[src/rtl/fetch_unit.sv]
// Instruction fetch front-end: owns the fetch PC and issues sequential requests to a 1-cycle imem.
// Returned words are buffered with their PCs in a prefetch FIFO and presented to decode.
module fetch_unit #(
  parameter int unsigned          XLEN       = 32,
  parameter logic [XLEN-1:0]      RESET_PC   = 32'h0001_0000,
  parameter int unsigned          FIFO_DEPTH = 4
) (
  input  logic                          clk_i,
  input  logic                          rstn_i,
  input  logic                          fetch_en_i,
  input  logic                          redirect_i,
  input  logic [XLEN-1:0]               redirect_pc_i,
  output logic                          imem_req_o,
  output logic [XLEN-1:0]               imem_addr_o,
  input  logic                          imem_rvalid_i,
  input  logic [31:0]                   imem_rdata_i,
  output logic                          instr_valid_o,
  input  logic                          instr_ready_i,
  output logic [31:0]                   instr_o,
  output logic [XLEN-1:0]               instr_pc_o,
  output logic [$clog2(FIFO_DEPTH):0]   fifo_count_o
);

  localparam int unsigned PTR_W = $clog2(FIFO_DEPTH);
  localparam int unsigned CNT_W = PTR_W + 1;

  logic [XLEN-1:0]  fetch_pc;
  logic [XLEN-1:0]  req_pc;
  logic             outstanding;
  logic [CNT_W-1:0] wr_ptr;
  logic [CNT_W-1:0] rd_ptr;
  logic [CNT_W-1:0] count;
  logic [CNT_W:0]   credit;
  logic [PTR_W-1:0] wr_idx;
  logic [PTR_W-1:0] rd_idx;
  logic [PTR_W-1:0] rd_idx_next;

  logic [XLEN-1:0]  pc_mem    [FIFO_DEPTH];
  logic [31:0]      instr_mem [FIFO_DEPTH];

  logic [31:0]      head_instr;
  logic [XLEN-1:0]  head_pc;
  logic [31:0]      head_instr_nxt;
  logic [XLEN-1:0]  head_pc_nxt;

  logic             req;
  logic             push;
  logic             pop;
  logic             full;

  assign count       = wr_ptr - rd_ptr;
  assign full        = (count == CNT_W'(FIFO_DEPTH));
  assign wr_idx      = wr_ptr[PTR_W-1:0];
  assign rd_idx      = rd_ptr[PTR_W-1:0];
  assign rd_idx_next = rd_idx + PTR_W'(1);

  // An in-flight request already owns a slot; a same-cycle pop earns no credit.
  assign credit = {1'b0, count} + (CNT_W+1)'(outstanding);
  assign req    = fetch_en_i & ~redirect_i & (credit < (CNT_W+1)'(FIFO_DEPTH));
  assign push   = imem_rvalid_i & outstanding & ~redirect_i;
  assign pop    = instr_valid_o & instr_ready_i & ~redirect_i;

  assign imem_req_o    = req;
  assign imem_addr_o   = fetch_pc;
  assign instr_valid_o = (count != '0);
  assign instr_o       = head_instr;
  assign instr_pc_o    = head_pc;
  assign fifo_count_o  = count;

  // The head registers track whatever entry becomes the FIFO head and hold while empty.
  always_comb begin
    // NOTE: every always_comb output gets a default first so no path can infer a latch.
    head_instr_nxt = head_instr;
    head_pc_nxt    = head_pc;
    if (!redirect_i) begin
      if ((count == '0) || (pop && (count == CNT_W'(1)))) begin
        if (push) begin
          head_instr_nxt = imem_rdata_i;
          head_pc_nxt    = req_pc;
        end
      end else if (pop) begin
        head_instr_nxt = instr_mem[rd_idx_next];
        head_pc_nxt    = pc_mem[rd_idx_next];
      end
    end
  end

  // NOTE: sequential state uses non-blocking assignments so every flop samples pre-edge values.
  always_ff @(posedge clk_i or negedge rstn_i) begin
    if (!rstn_i) begin
      fetch_pc    <= RESET_PC;
      req_pc      <= '0;
      outstanding <= 1'b0;
      wr_ptr      <= '0;
      rd_ptr      <= '0;
      head_instr  <= '0;
      head_pc     <= '0;
    end else begin
      head_instr <= head_instr_nxt;
      head_pc    <= head_pc_nxt;
      if (redirect_i) begin
        fetch_pc    <= redirect_pc_i & ~XLEN'(3);
        outstanding <= 1'b0;
        wr_ptr      <= '0;
        rd_ptr      <= '0;
      end else begin
        outstanding <= req;
        if (req) begin
          fetch_pc <= fetch_pc + XLEN'(4);
          req_pc   <= fetch_pc;
        end
        if (push) wr_ptr <= wr_ptr + CNT_W'(1);
        if (pop)  rd_ptr <= rd_ptr + CNT_W'(1);
      end
    end
  end

  // NOTE: the storage array is not reset; an entry is only read once a push has written it.
  always_ff @(posedge clk_i) begin
    if (push) begin
      pc_mem[wr_idx]    <= req_pc;
      instr_mem[wr_idx] <= imem_rdata_i;
    end
  end

  push_never_full : assert property (@(posedge clk_i) disable iff (!rstn_i) !(push && full));

endmodule
[config.mk]
export PLATFORM = ihp-sg13g2
export DESIGN_NAME = fetch_unit
export DESIGN_NICKNAME = d
export VERILOG_FILES = /design/src/rtl/fetch_unit.sv
export SDC_FILE = /design/constraint.sdc
export NUM_CORES = 1
export LEC_CHECK = 0
export ABC_AREA = 1
export BUFFER_PORTS_ARGS = -buffer_cell sg13g2_buf_4
export CAP_MARGIN = 0
export CORE_MARGIN = 22
export CORE_UTILIZATION = 35
export DETAILED_ROUTE_END_ITERATION = 8
export GPL_TIMING_DRIVEN = 0
export MAX_ROUTING_LAYER = Metal4
export PLACE_DENSITY = 0.6
export RECOVER_POWER = 25
export SYNTH_ARGS = -nofsm -noshare
export SYNTH_HDL_FRONTEND = slang
export SYNTH_SLANG_ARGS = --single-unit
export TNS_END_PERCENT = 30
[constraint.sdc]
create_clock -name clk_i -period 3.4 [get_ports clk_i]
set_clock_uncertainty 0.05 [all_clocks]
set_input_delay 0.51 -clock clk_i [delete_from_list [all_inputs] [get_ports clk_i]]
set_output_delay 0.51 -clock clk_i [all_outputs]
set_load 0.1 [all_outputs]
Word-level counts from Yosys, hierarchy flattened
Memories as Yosys holds them, arrays and structs flattened.
Cells that the tools add are included.
- flip-flop bits (word level): 135
- bits in writable memories: 256
- input port bits: 70
- output and inout bits: 101
- word-level logic and storage cells: 50
- memories kept: 2
- $add $sub $neg: 6
- order comparisons: 1
- equal/unequal tests: 2
- muxes and demuxes: 15
- bitwise gates (word level): 7
- reduce and logical (&&, ||, !) cells: 10
- memories (name ; depth ; bits a word ; rd ports ; clocked after Yosys merged registers in ; write ports ; line ; text):
    instr_mem ; 4 ; 32 ; 1 ; 0 ; 1 ; 39 ; logic [31:0] instr_mem [FIFO_DEPTH];
    pc_mem ; 4 ; 32 ; 1 ; 0 ; 1 ; 38 ; logic [XLEN-1:0] pc_mem [FIFO_DEPTH];
- operators with widths (kind ; count):
    2-to-1 mux 32 bit ; 8
    adder 32 x 3 -> 32 bit (second input constant) ; 1
    2-to-1 mux 3 bit ; 4
    nonzero test 2 bit ; 4
    adder 3 x 1 -> 3 bit (second input constant) ; 2
    bitwise AND 1 bit ; 6
    adder 3 x 1 -> 4 bit ; 1
    less-than comparator 4 x 3 -> 1 bit (second input constant) ; 1
    == test 3 x 1 -> 1 bit (second input constant) ; 1
    zero test 3 bit ; 1
    2-to-1 mux 1 bit ; 3
    AND reduction 3 bit ; 1
    nonzero test 3 bit ; 1
    subtractor 3 bit ; 1
    adder 2 x 1 -> 2 bit (second input constant) ; 1
    != test 2 bit (second input constant) ; 1
    AND reduction 2 bit ; 1
    logical AND 1 bit ; 1
    logical OR 1 bit ; 1
    NOT 1 bit ; 1

Longest topological paths before layout
Gate-level depths: netlist (run 1).
- depth in word-level cells: 8
- mapped depth: 17
- depth with buffers taken out: 15

Worst setup path before layout (run 1)
OpenSTA, ideal clock, no wires.
- path type: register to register
- start: reg wr_ptr[1]
- end: reg head_instr[17] (netlist: instr_o[17])
- setup time: 0.128 ns
- arrival: 2.863 ns
- data required time: 3.222 ns
- setup slack: 0.358 ns
- stages on the path, launching flop included: 16
- buffers on the path: 5
- period minus slack after synthesis: 3.042 ns
- cells stage by stage: dfrbpq_1 > buf_1 > xnor2_1 > xnor2_1 > inv_1 > nand3_1 > nand2_1 > nor2_1 > o21ai_1 > buf_1 > nor2_1 > a21oi_1 > buf_1 > buf_1 > buf_1 > a21oi_1
- word-level cells in the longest chain between the ends: 8
- elaborated cells between the ends (all ways): 12
- classes of those cells: add/sub: 1; eq/ne: 2; mux: 1; bitwise: 2; reduce/logical: 6
- RTL lines (what ; line ; text):
    start, declared ; 30 ; logic [CNT_W-1:0] wr_ptr;
    start signal, assigned ; 112 ; if (push) wr_ptr <= wr_ptr + CNT_W'(1);
    subtractor 3 bit * ; 51 ; assign count = wr_ptr - rd_ptr;
    named net fifo_count_o[1] ; 21 ; output logic [$clog2(FIFO_DEPTH):0] fifo_count_o
    nonzero test 3 bit * ; 65 ; assign instr_valid_o = (count != '0);
    named net instr_valid_o ; 17 ; output logic instr_valid_o,
    bitwise AND 1 bit * (2 in series) ; 61 ; assign pop = instr_valid_o & instr_ready_i & ~redirect_i;
    logical AND 1 bit ; 76 ; if ((count == '0) || (pop && (count == CNT_W'(1)))) begin
    logical OR 1 bit ; 76 ;
    != test 2 bit (no source line) / nonzero test 2 bit (equally long branches) ; -- ;
    AND reduction 3 bit (no source line) ; -- ;
    end signal, assigned ; 99 ; head_instr <= head_instr_nxt;
    end, declared ; 41 ; logic [31:0] head_instr;
The timed path passes the listed nets; every way through them passes the cells marked *.
A chain may end at the register's enable or synchronous reset.

Final worst setup path (run 1)
- start: in redirect_i
- end: out imem_req_o
- word-level cells in the longest chain between the ends: 3
- RTL lines (what ; line ; text):
    start, declared ; 11 ; input logic redirect_i,
    NOT 1 bit (no source line) ; -- ;
    bitwise AND 1 bit (2 in series) ; 59 ; assign req = fetch_en_i & ~redirect_i & (credit < (CNT_W+1)'(FIFO_DEPTH));
    end, declared ; 13 ; output logic imem_req_o,
No other way between the ends.

==> results.sh, run 1 <==
export IMPL_post_route_period_util_pct=93.4
export IMPL_antennaDiodeCount=0
export IMPL_worstHoldPathType="flop to flop"
export IMPL_dpl_cell_count=2339
export IMPL_setup_viol=0
export IMPL_startpoint="redirect_i"
export IMPL_dr_wl_metal3_um=37000
export IMPL_synth_compound_area_share_pct=18.7
export IMPL_wl_metal4_um=2990
export IMPL_routed_wirelength_um=78800
export IMPL_hold_viol=0
export IMPL_hold_slack_ns=0.236
export IMPL_ir_drop_uv=7610
export IMPL_required_ns=2.84
export IMPL_yosysTopAreaCellShare_pct=61.4
export IMPL_gp_congestion=0.655
export IMPL_fill_cells=5170
export IMPL_grt_max_degree=9
export IMPL_setup_worst_path_end_class="output port"
export IMPL_multi_input_area_um2=10100
export IMPL_drv_cap=0
export IMPL_drv_fanout=0
export IMPL_regArea_um2=18500
export IMPL_finalNonFillerCells=2397
export IMPL_drt_wirelength_per_cell_um=32.9
export IMPL_synth_distinct_cells=24
export IMPL_powerDensity_nw_per_um2=456
export IMPL_post_cts_setup_buffer_count=0
export IMPL_wl_metal2_um=38800
export IMPL_tightest_slew_ns=0.464
export IMPL_cts_buffers=57
export IMPL_port_buffer_count=165
export IMPL_drt_iter0_drc=695
export IMPL_ant_nets=0
export IMPL_vias=14500
export IMPL_seq_power_share_pct=47.4
export IMPL_synthSimpleGateAreaFrac_pct=13.9
export IMPL_synth_largest_area_cell="dfrbpq_1"
export IMPL_dieArea_um2=114000
export IMPL_syn_to_final_growth_pct=24.3
export IMPL_p_comb_share_pct=30.4
export IMPL_cts_clk_slew_worst_paths_ns=0.02
export IMPL_cp_max_fo=8
export IMPL_cp_arrival_ns=2.62
export IMPL_grt_pass1_vias=15300
export IMPL_r2r_start="imem_addr_o[2]"
export IMPL_swShare_pct=33.8
export IMPL_switchingPower_mw=5.77
export IMPL_hp_start="instr_pc_o[1]"
export IMPL_synth_area_top_cells="dfrbpq_1, o21ai_1, nand2_1"
export IMPL_clock_latency_ns=0.28
export IMPL_drv_slew=0
export IMPL_drc=0
export IMPL_critPathLaunchType="input port"
export IMPL_syn_inst=1782
export IMPL_grt_ovfl_total=0
export IMPL_grtUsageTotal_pct=12.4
export IMPL_h_tree_depth=3
export IMPL_clockRootBuffer="buf_16"
export IMPL_period_minus_slack_ns=3.18
export IMPL_drive_above_1_share_pct=6.88
export IMPL_start_util_pct=35.4
export IMPL_synthXorXnorAreaFrac_pct=0.866
export IMPL_netlist_area_um2=30200
export IMPL_synth_seq_area_share_pct=61.4
export IMPL_power_leakage_nw=3190
export IMPL_power_frac_clock_pct=22.2
export IMPL_design_core_area_um2=85400
export IMPL_taps=0
export IMPL_rsz0062_at_grt="yes"
export IMPL_ys_ff_latch=378
export IMPL_drt_pass1_iter_count=5
export IMPL_dp_final_hpwl_um=61300
export IMPL_antenna_found_initial=0
export IMPL_ios=171
export IMPL_routed_via_density=6.06
export IMPL_cts_tree="built"
export IMPL_chipWidth_um=338
export IMPL_intPower_mw=11.3
export IMPL_yosysWarningCount=1
export IMPL_cts_buffer_depth=3
export IMPL_rows=77
export IMPL_path_class="input port to output port"
export IMPL_die_h_um=338
export IMPL_slew_limit_headroom_pct=81.5
export IMPL_max_freq_mhz=315
export IMPL_nNetsFinal=2468
export IMPL_syn_avg_cell_area_um2=16.9
export IMPL_cts_sinks=378
export IMPL_grt_pass1_wl_um=116000
export IMPL_tns_ns=0
export IMPL_synth_comb_area_leader="compound AO/OA/AOI/OAI gates"
export IMPL_status="finished, final reports clean"
export IMPL_synthMuxAreaShare_pct=0
sequential cells by signal, indices dropped and copies added (netlist names):
signal	count
imem_addr_o	30
instr_mem	128
instr_o	32
instr_pc_o	31
outstanding	1
pc_mem	120
rd_ptr	3
req_pc	30
wr_ptr	3
cell usage after synthesis:
cell,number
a21oi_1,145
a22oi_1,150
and2_1,5
and3_1,2
buf_1,133
buf_4,1
buf_8,1
dfrbpq_1,378
inv_1,97
nand2_1,362
nand2_2,4
nand2b_1,5
nand3_1,14
nand3b_1,1
nand4_1,5
nor2_1,152
nor2b_1,1
nor3_1,3
nor3_2,5
o21ai_1,298
tiehi,1
tielo,1
xnor2_1,14
xor2_1,4
logic make-up after synthesis:
group | Yosys count
DFF | 378
other | 2
buffers and inverters | 232
xor gates and xnor gates | 18
and+or+nand+nor | 559
AOI/OAI and AO/OA | 593
layer usage:
layer	part of all wire, %	track usage (%)
Metal2	49	20.7
Metal3	47	15.2
Metal4	3.8	0.414
Metal5	0	-
final timing paths:
kind,to,slack [ns],cells past startpoint
worst max-delay path,imem_req_o,0.22,12
worst min-delay path,instr_pc_o[1],0.24,1
worst max register to register,imem_addr_o[31],0.25,17
worst min register to register,instr_pc_o[1],0.24,1
max in group asynchronous,instr_o[5],1.80,4
min in group asynchronous,instr_pc_o[4],0.76,2
layout by cell type, fill, tap and decap left out:
cell type / n
inv_1: 97
and3_1: 2
buf_8: 1
buf_16: 58
a22oi_1: 150
o21ai_1: 298
nand3_1: 14
a21oi_1: 145
nand3b_1: 1
tielo: 2
nand2_2: 4
tiehi: 248
xor2_1: 4
and2_1: 5
buf_2: 4
nor3_2: 5
nand2b_1: 5
xnor2_1: 14
nand2_1: 362
nor3_1: 3
nor2b_1: 1
dfrbpq_1: 378
buf_1: 346
nand4_1: 5
nor2_1: 152
buf_4: 93
through the flow:
stage | worst slack, ns | utilization, % | instance area [um^2] | total power [mW]
CTS | 0.0728 | 44.6 | 38100 | 17.5
finish | 0.224 | 44.0 | 37500 | 17.1
global route | -0.0281 | 44.0 | 37500 | 17.9
detailed placement | -0.146 | 41.5 | 35400 | 13.7
global placement | 0.325 | 40.3 | 34400 | 13.3
floorplan | 0.358 | - | 32000 | 11.5
what timing repair did:
action / in CTS / in global routing
cloned: 0 / 0
endpoints found under the setup margin: 32 / 33
hold buffers: 0 / 0
gates resized for setup: 2 / 2
pin swaps: 0 / 1
cell type report:
cell class	instances	area share, %
repair buffers	309	7.76
multi-input cells	1170	27.0
flip-flops and latches	378	49.3
inverters	97	1.41
plain buffers	135	2.68
tie cells	250	4.83
clock buffers	58	7.01
worst max-delay path, cell delays in order:
cell and delay (ns):
buf_1 0.12, buf_1 0.22, inv_1 0.26, and3_1 0.18, nand2_1 0.14, buf_1 0.17
inv_1 0.09, buf_1 0.14, buf_1 0.23, buf_1 0.12, buf_1 0.19, buf_4 0.24
power by group through the flow:
stage          Clock (mW)  Sequential, mW  Combinational, mW
2_1_floorplan           0            9.54               1.97
3_3_place_gp            0            8.15               5.15
3_5_place_dp            0            8.17               5.51
4_1_cts              3.81            8.13               5.54
5_1_grt              3.97            8.19               5.69
6_report             3.80            8.10               5.19
Power figures use the tool's default switching activity.
==> inputs of run 2 (changes only) <==
--- a/config.mk
+++ b/config.mk
@@ -8,12 +8,10 @@
 export ABC_AREA = 1
 export BUFFER_PORTS_ARGS = -buffer_cell sg13g2_buf_4
 export CAP_MARGIN = 0
-export CORE_MARGIN = 22
 export CORE_UTILIZATION = 35
 export DETAILED_ROUTE_END_ITERATION = 8
 export GPL_TIMING_DRIVEN = 0
 export MAX_ROUTING_LAYER = Metal4
-export PLACE_DENSITY = 0.6
 export RECOVER_POWER = 25
 export SYNTH_ARGS = -nofsm -noshare
 export SYNTH_HDL_FRONTEND = slang
==> results.sh, run 2 (synthesized netlist as in run 1, its figures left out) <==
export IMPL_grt_max_degree=9
export IMPL_drt_iter0_drc=947
export IMPL_status="finished, final reports clean"
export IMPL_setup_viol=0
export IMPL_setup_worst_path_end_class="output port"
export IMPL_ant_nets=0
export IMPL_period_minus_slack_ns=3.09
export IMPL_final_util_pct=43.8
export IMPL_critPathLaunchType="input port"
export IMPL_power_leakage_nw=3190
export IMPL_path_class="input port to output port"
export IMPL_cp_arrival_ns=2.53
export IMPL_rsz0062_at_grt="no"
export IMPL_cts_sinks=378
export IMPL_cp_max_fo=8
export IMPL_dp_final_hpwl_um=60300
export IMPL_grtUsageTotal_pct=12.8
export IMPL_ir_drop_uv=7330
export IMPL_drive_above_1_share_pct=6.00
export IMPL_routed_wirelength_um=78300
export IMPL_post_route_period_util_pct=90.9
export IMPL_routed_via_density=6.10
export IMPL_worstHoldPathType="flop to flop"
export IMPL_antenna_found_initial=0
export IMPL_cts_clk_slew_worst_paths_ns=0.03
export IMPL_layout_cells_most_common="dfrbpq_1"
export IMPL_slowest_delay_ns=0.26
export IMPL_cp_cell_sequence="buf_1 > buf_1 > inv_1 > and3_1 > nand2_1 > buf_1 > inv_1 > buf_1 > buf_1 > buf_1 > buf_1 > buf_4"
export IMPL_port_buffer_count=165
export IMPL_die_h_um=329
export IMPL_drv_slew=0
export IMPL_chipWidth_um=329
export IMPL_rows=77
export IMPL_crit_slowest_cell="inv_1"
export IMPL_cts_buffer_depth=3
export IMPL_syn_to_final_growth_pct=23.9
export IMPL_h_tree_depth=3
export IMPL_clock_latency_ns=0.28
export IMPL_tightest_slew_ns=0.491
export IMPL_drv_fanout=0
export IMPL_grt_pass1_wl_um=115000
export IMPL_crit_top_cell="buf_1"
export IMPL_top_register="instr_mem"
export IMPL_start_util_pct=35.4
export IMPL_design_core_area_um2=85400
export IMPL_layout_common_cells="dfrbpq_1, buf_1, nand2_1"
export IMPL_slew_limit_headroom_pct=80.4
export IMPL_clockRootBuffer="buf_16"
export IMPL_fill_cells=5169
export IMPL_p_total_mw=17.1
export IMPL_max_freq_mhz=323
export IMPL_drt_wirelength_per_cell_um=32.6
export IMPL_hold_viol=0
export IMPL_taps=0
export IMPL_powerDensity_nw_per_um2=458
export IMPL_drc=0
export IMPL_grt_ovfl_total=0
export IMPL_dieArea_um2=108000
export IMPL_largest_register_ffs=128
export IMPL_cts_buffers=57
export IMPL_ios=171
export IMPL_drt_pass1_iter_count=5
export IMPL_tns_ns=0
export IMPL_grt_pass1_vias=15200
export IMPL_cts_tree="built"
export IMPL_gp_congestion=0.661
export IMPL_nNetsFinal=2471
export IMPL_drv_cap=0
export IMPL_required_ns=2.84
export IMPL_vias=14600
export IMPL_antennaDiodeCount=0
==> run 2: metal layers <==
metal / up-vias / wire length (um) / share of wire [%] / track usage [%]
Metal5: - / 0 / 0 / -
Metal4: 0 / 2880 / 3.7 / 0.149
Metal3: 375 / 36200 / 46 / 15.5
Metal2: 6935 / 39200 / 50 / 22.1
Metal1: 7336 / - / - / -
==> run 2: worst paths after layout <==
check | from | to | slack (ns) | cells past startpoint
max in group asynchronous | rstn_i | imem_addr_o[2] | 1.37 | 6
worst max-delay path | redirect_i | imem_req_o | 0.31 | 12
worst min register to register | instr_pc_o[1] | instr_pc_o[1] | 0.23 | 1
worst min-delay path | instr_pc_o[1] | instr_pc_o[1] | 0.23 | 1
worst max register to register | imem_addr_o[2] | imem_addr_o[31] | 0.34 | 17
min in group asynchronous | rstn_i | instr_o[9] | 1.08 | 3
==> run 2: through the flow <==
step	instances	hold slack (ns)	setup slack, ns	area, um^2
4_1_cts	2400	0.239	0.111	38100
2_1_floorplan	2030	0.218	0.358	32000
5_1_grt	2400	0.247	0.0354	37400
3_3_place_gp	2195	0.227	0.0280	34400
3_5_place_dp	2339	0.231	-0.439	35400
6_report	2400	0.231	0.308	37400
==> run 2: area by class of cell <==
cell class,count,area [um^2],share of cell area [%]
plain buffers,135,1010,2.70
tie cells,250,1810,4.85
clock buffers,58,2630,7.03
multi-input cells,1170,10100,27.0
flip-flops and latches,378,18500,49.5
inverters,97,528,1.41
repair buffers,312,2790,7.46
==> run 2: where the power goes <==
| group | internal, mW | switching, mW |
|---|---|---|
| sequential | 7.70 | 0.403 |
| clock | 2.48 | 1.32 |
| combinational | 1.13 | 4.08 |
| total | 11.3 | 5.81 |
==> run 2: timing repair <==
item	CTS	global route
pin swaps	1	0
hold buffers	0	0
hold endpoints to repair	0	0
setup buffers	3	0
gates resized for setup	3	3
endpoints found under the setup margin	50	24
==> run 2: worst max-delay path: cells and delay by family <==
| family | cells | cell delay, ns |
|---|---|---|
| simple gates | 2 | 0.29 |
| buf+inv | 10 | 1.74 |
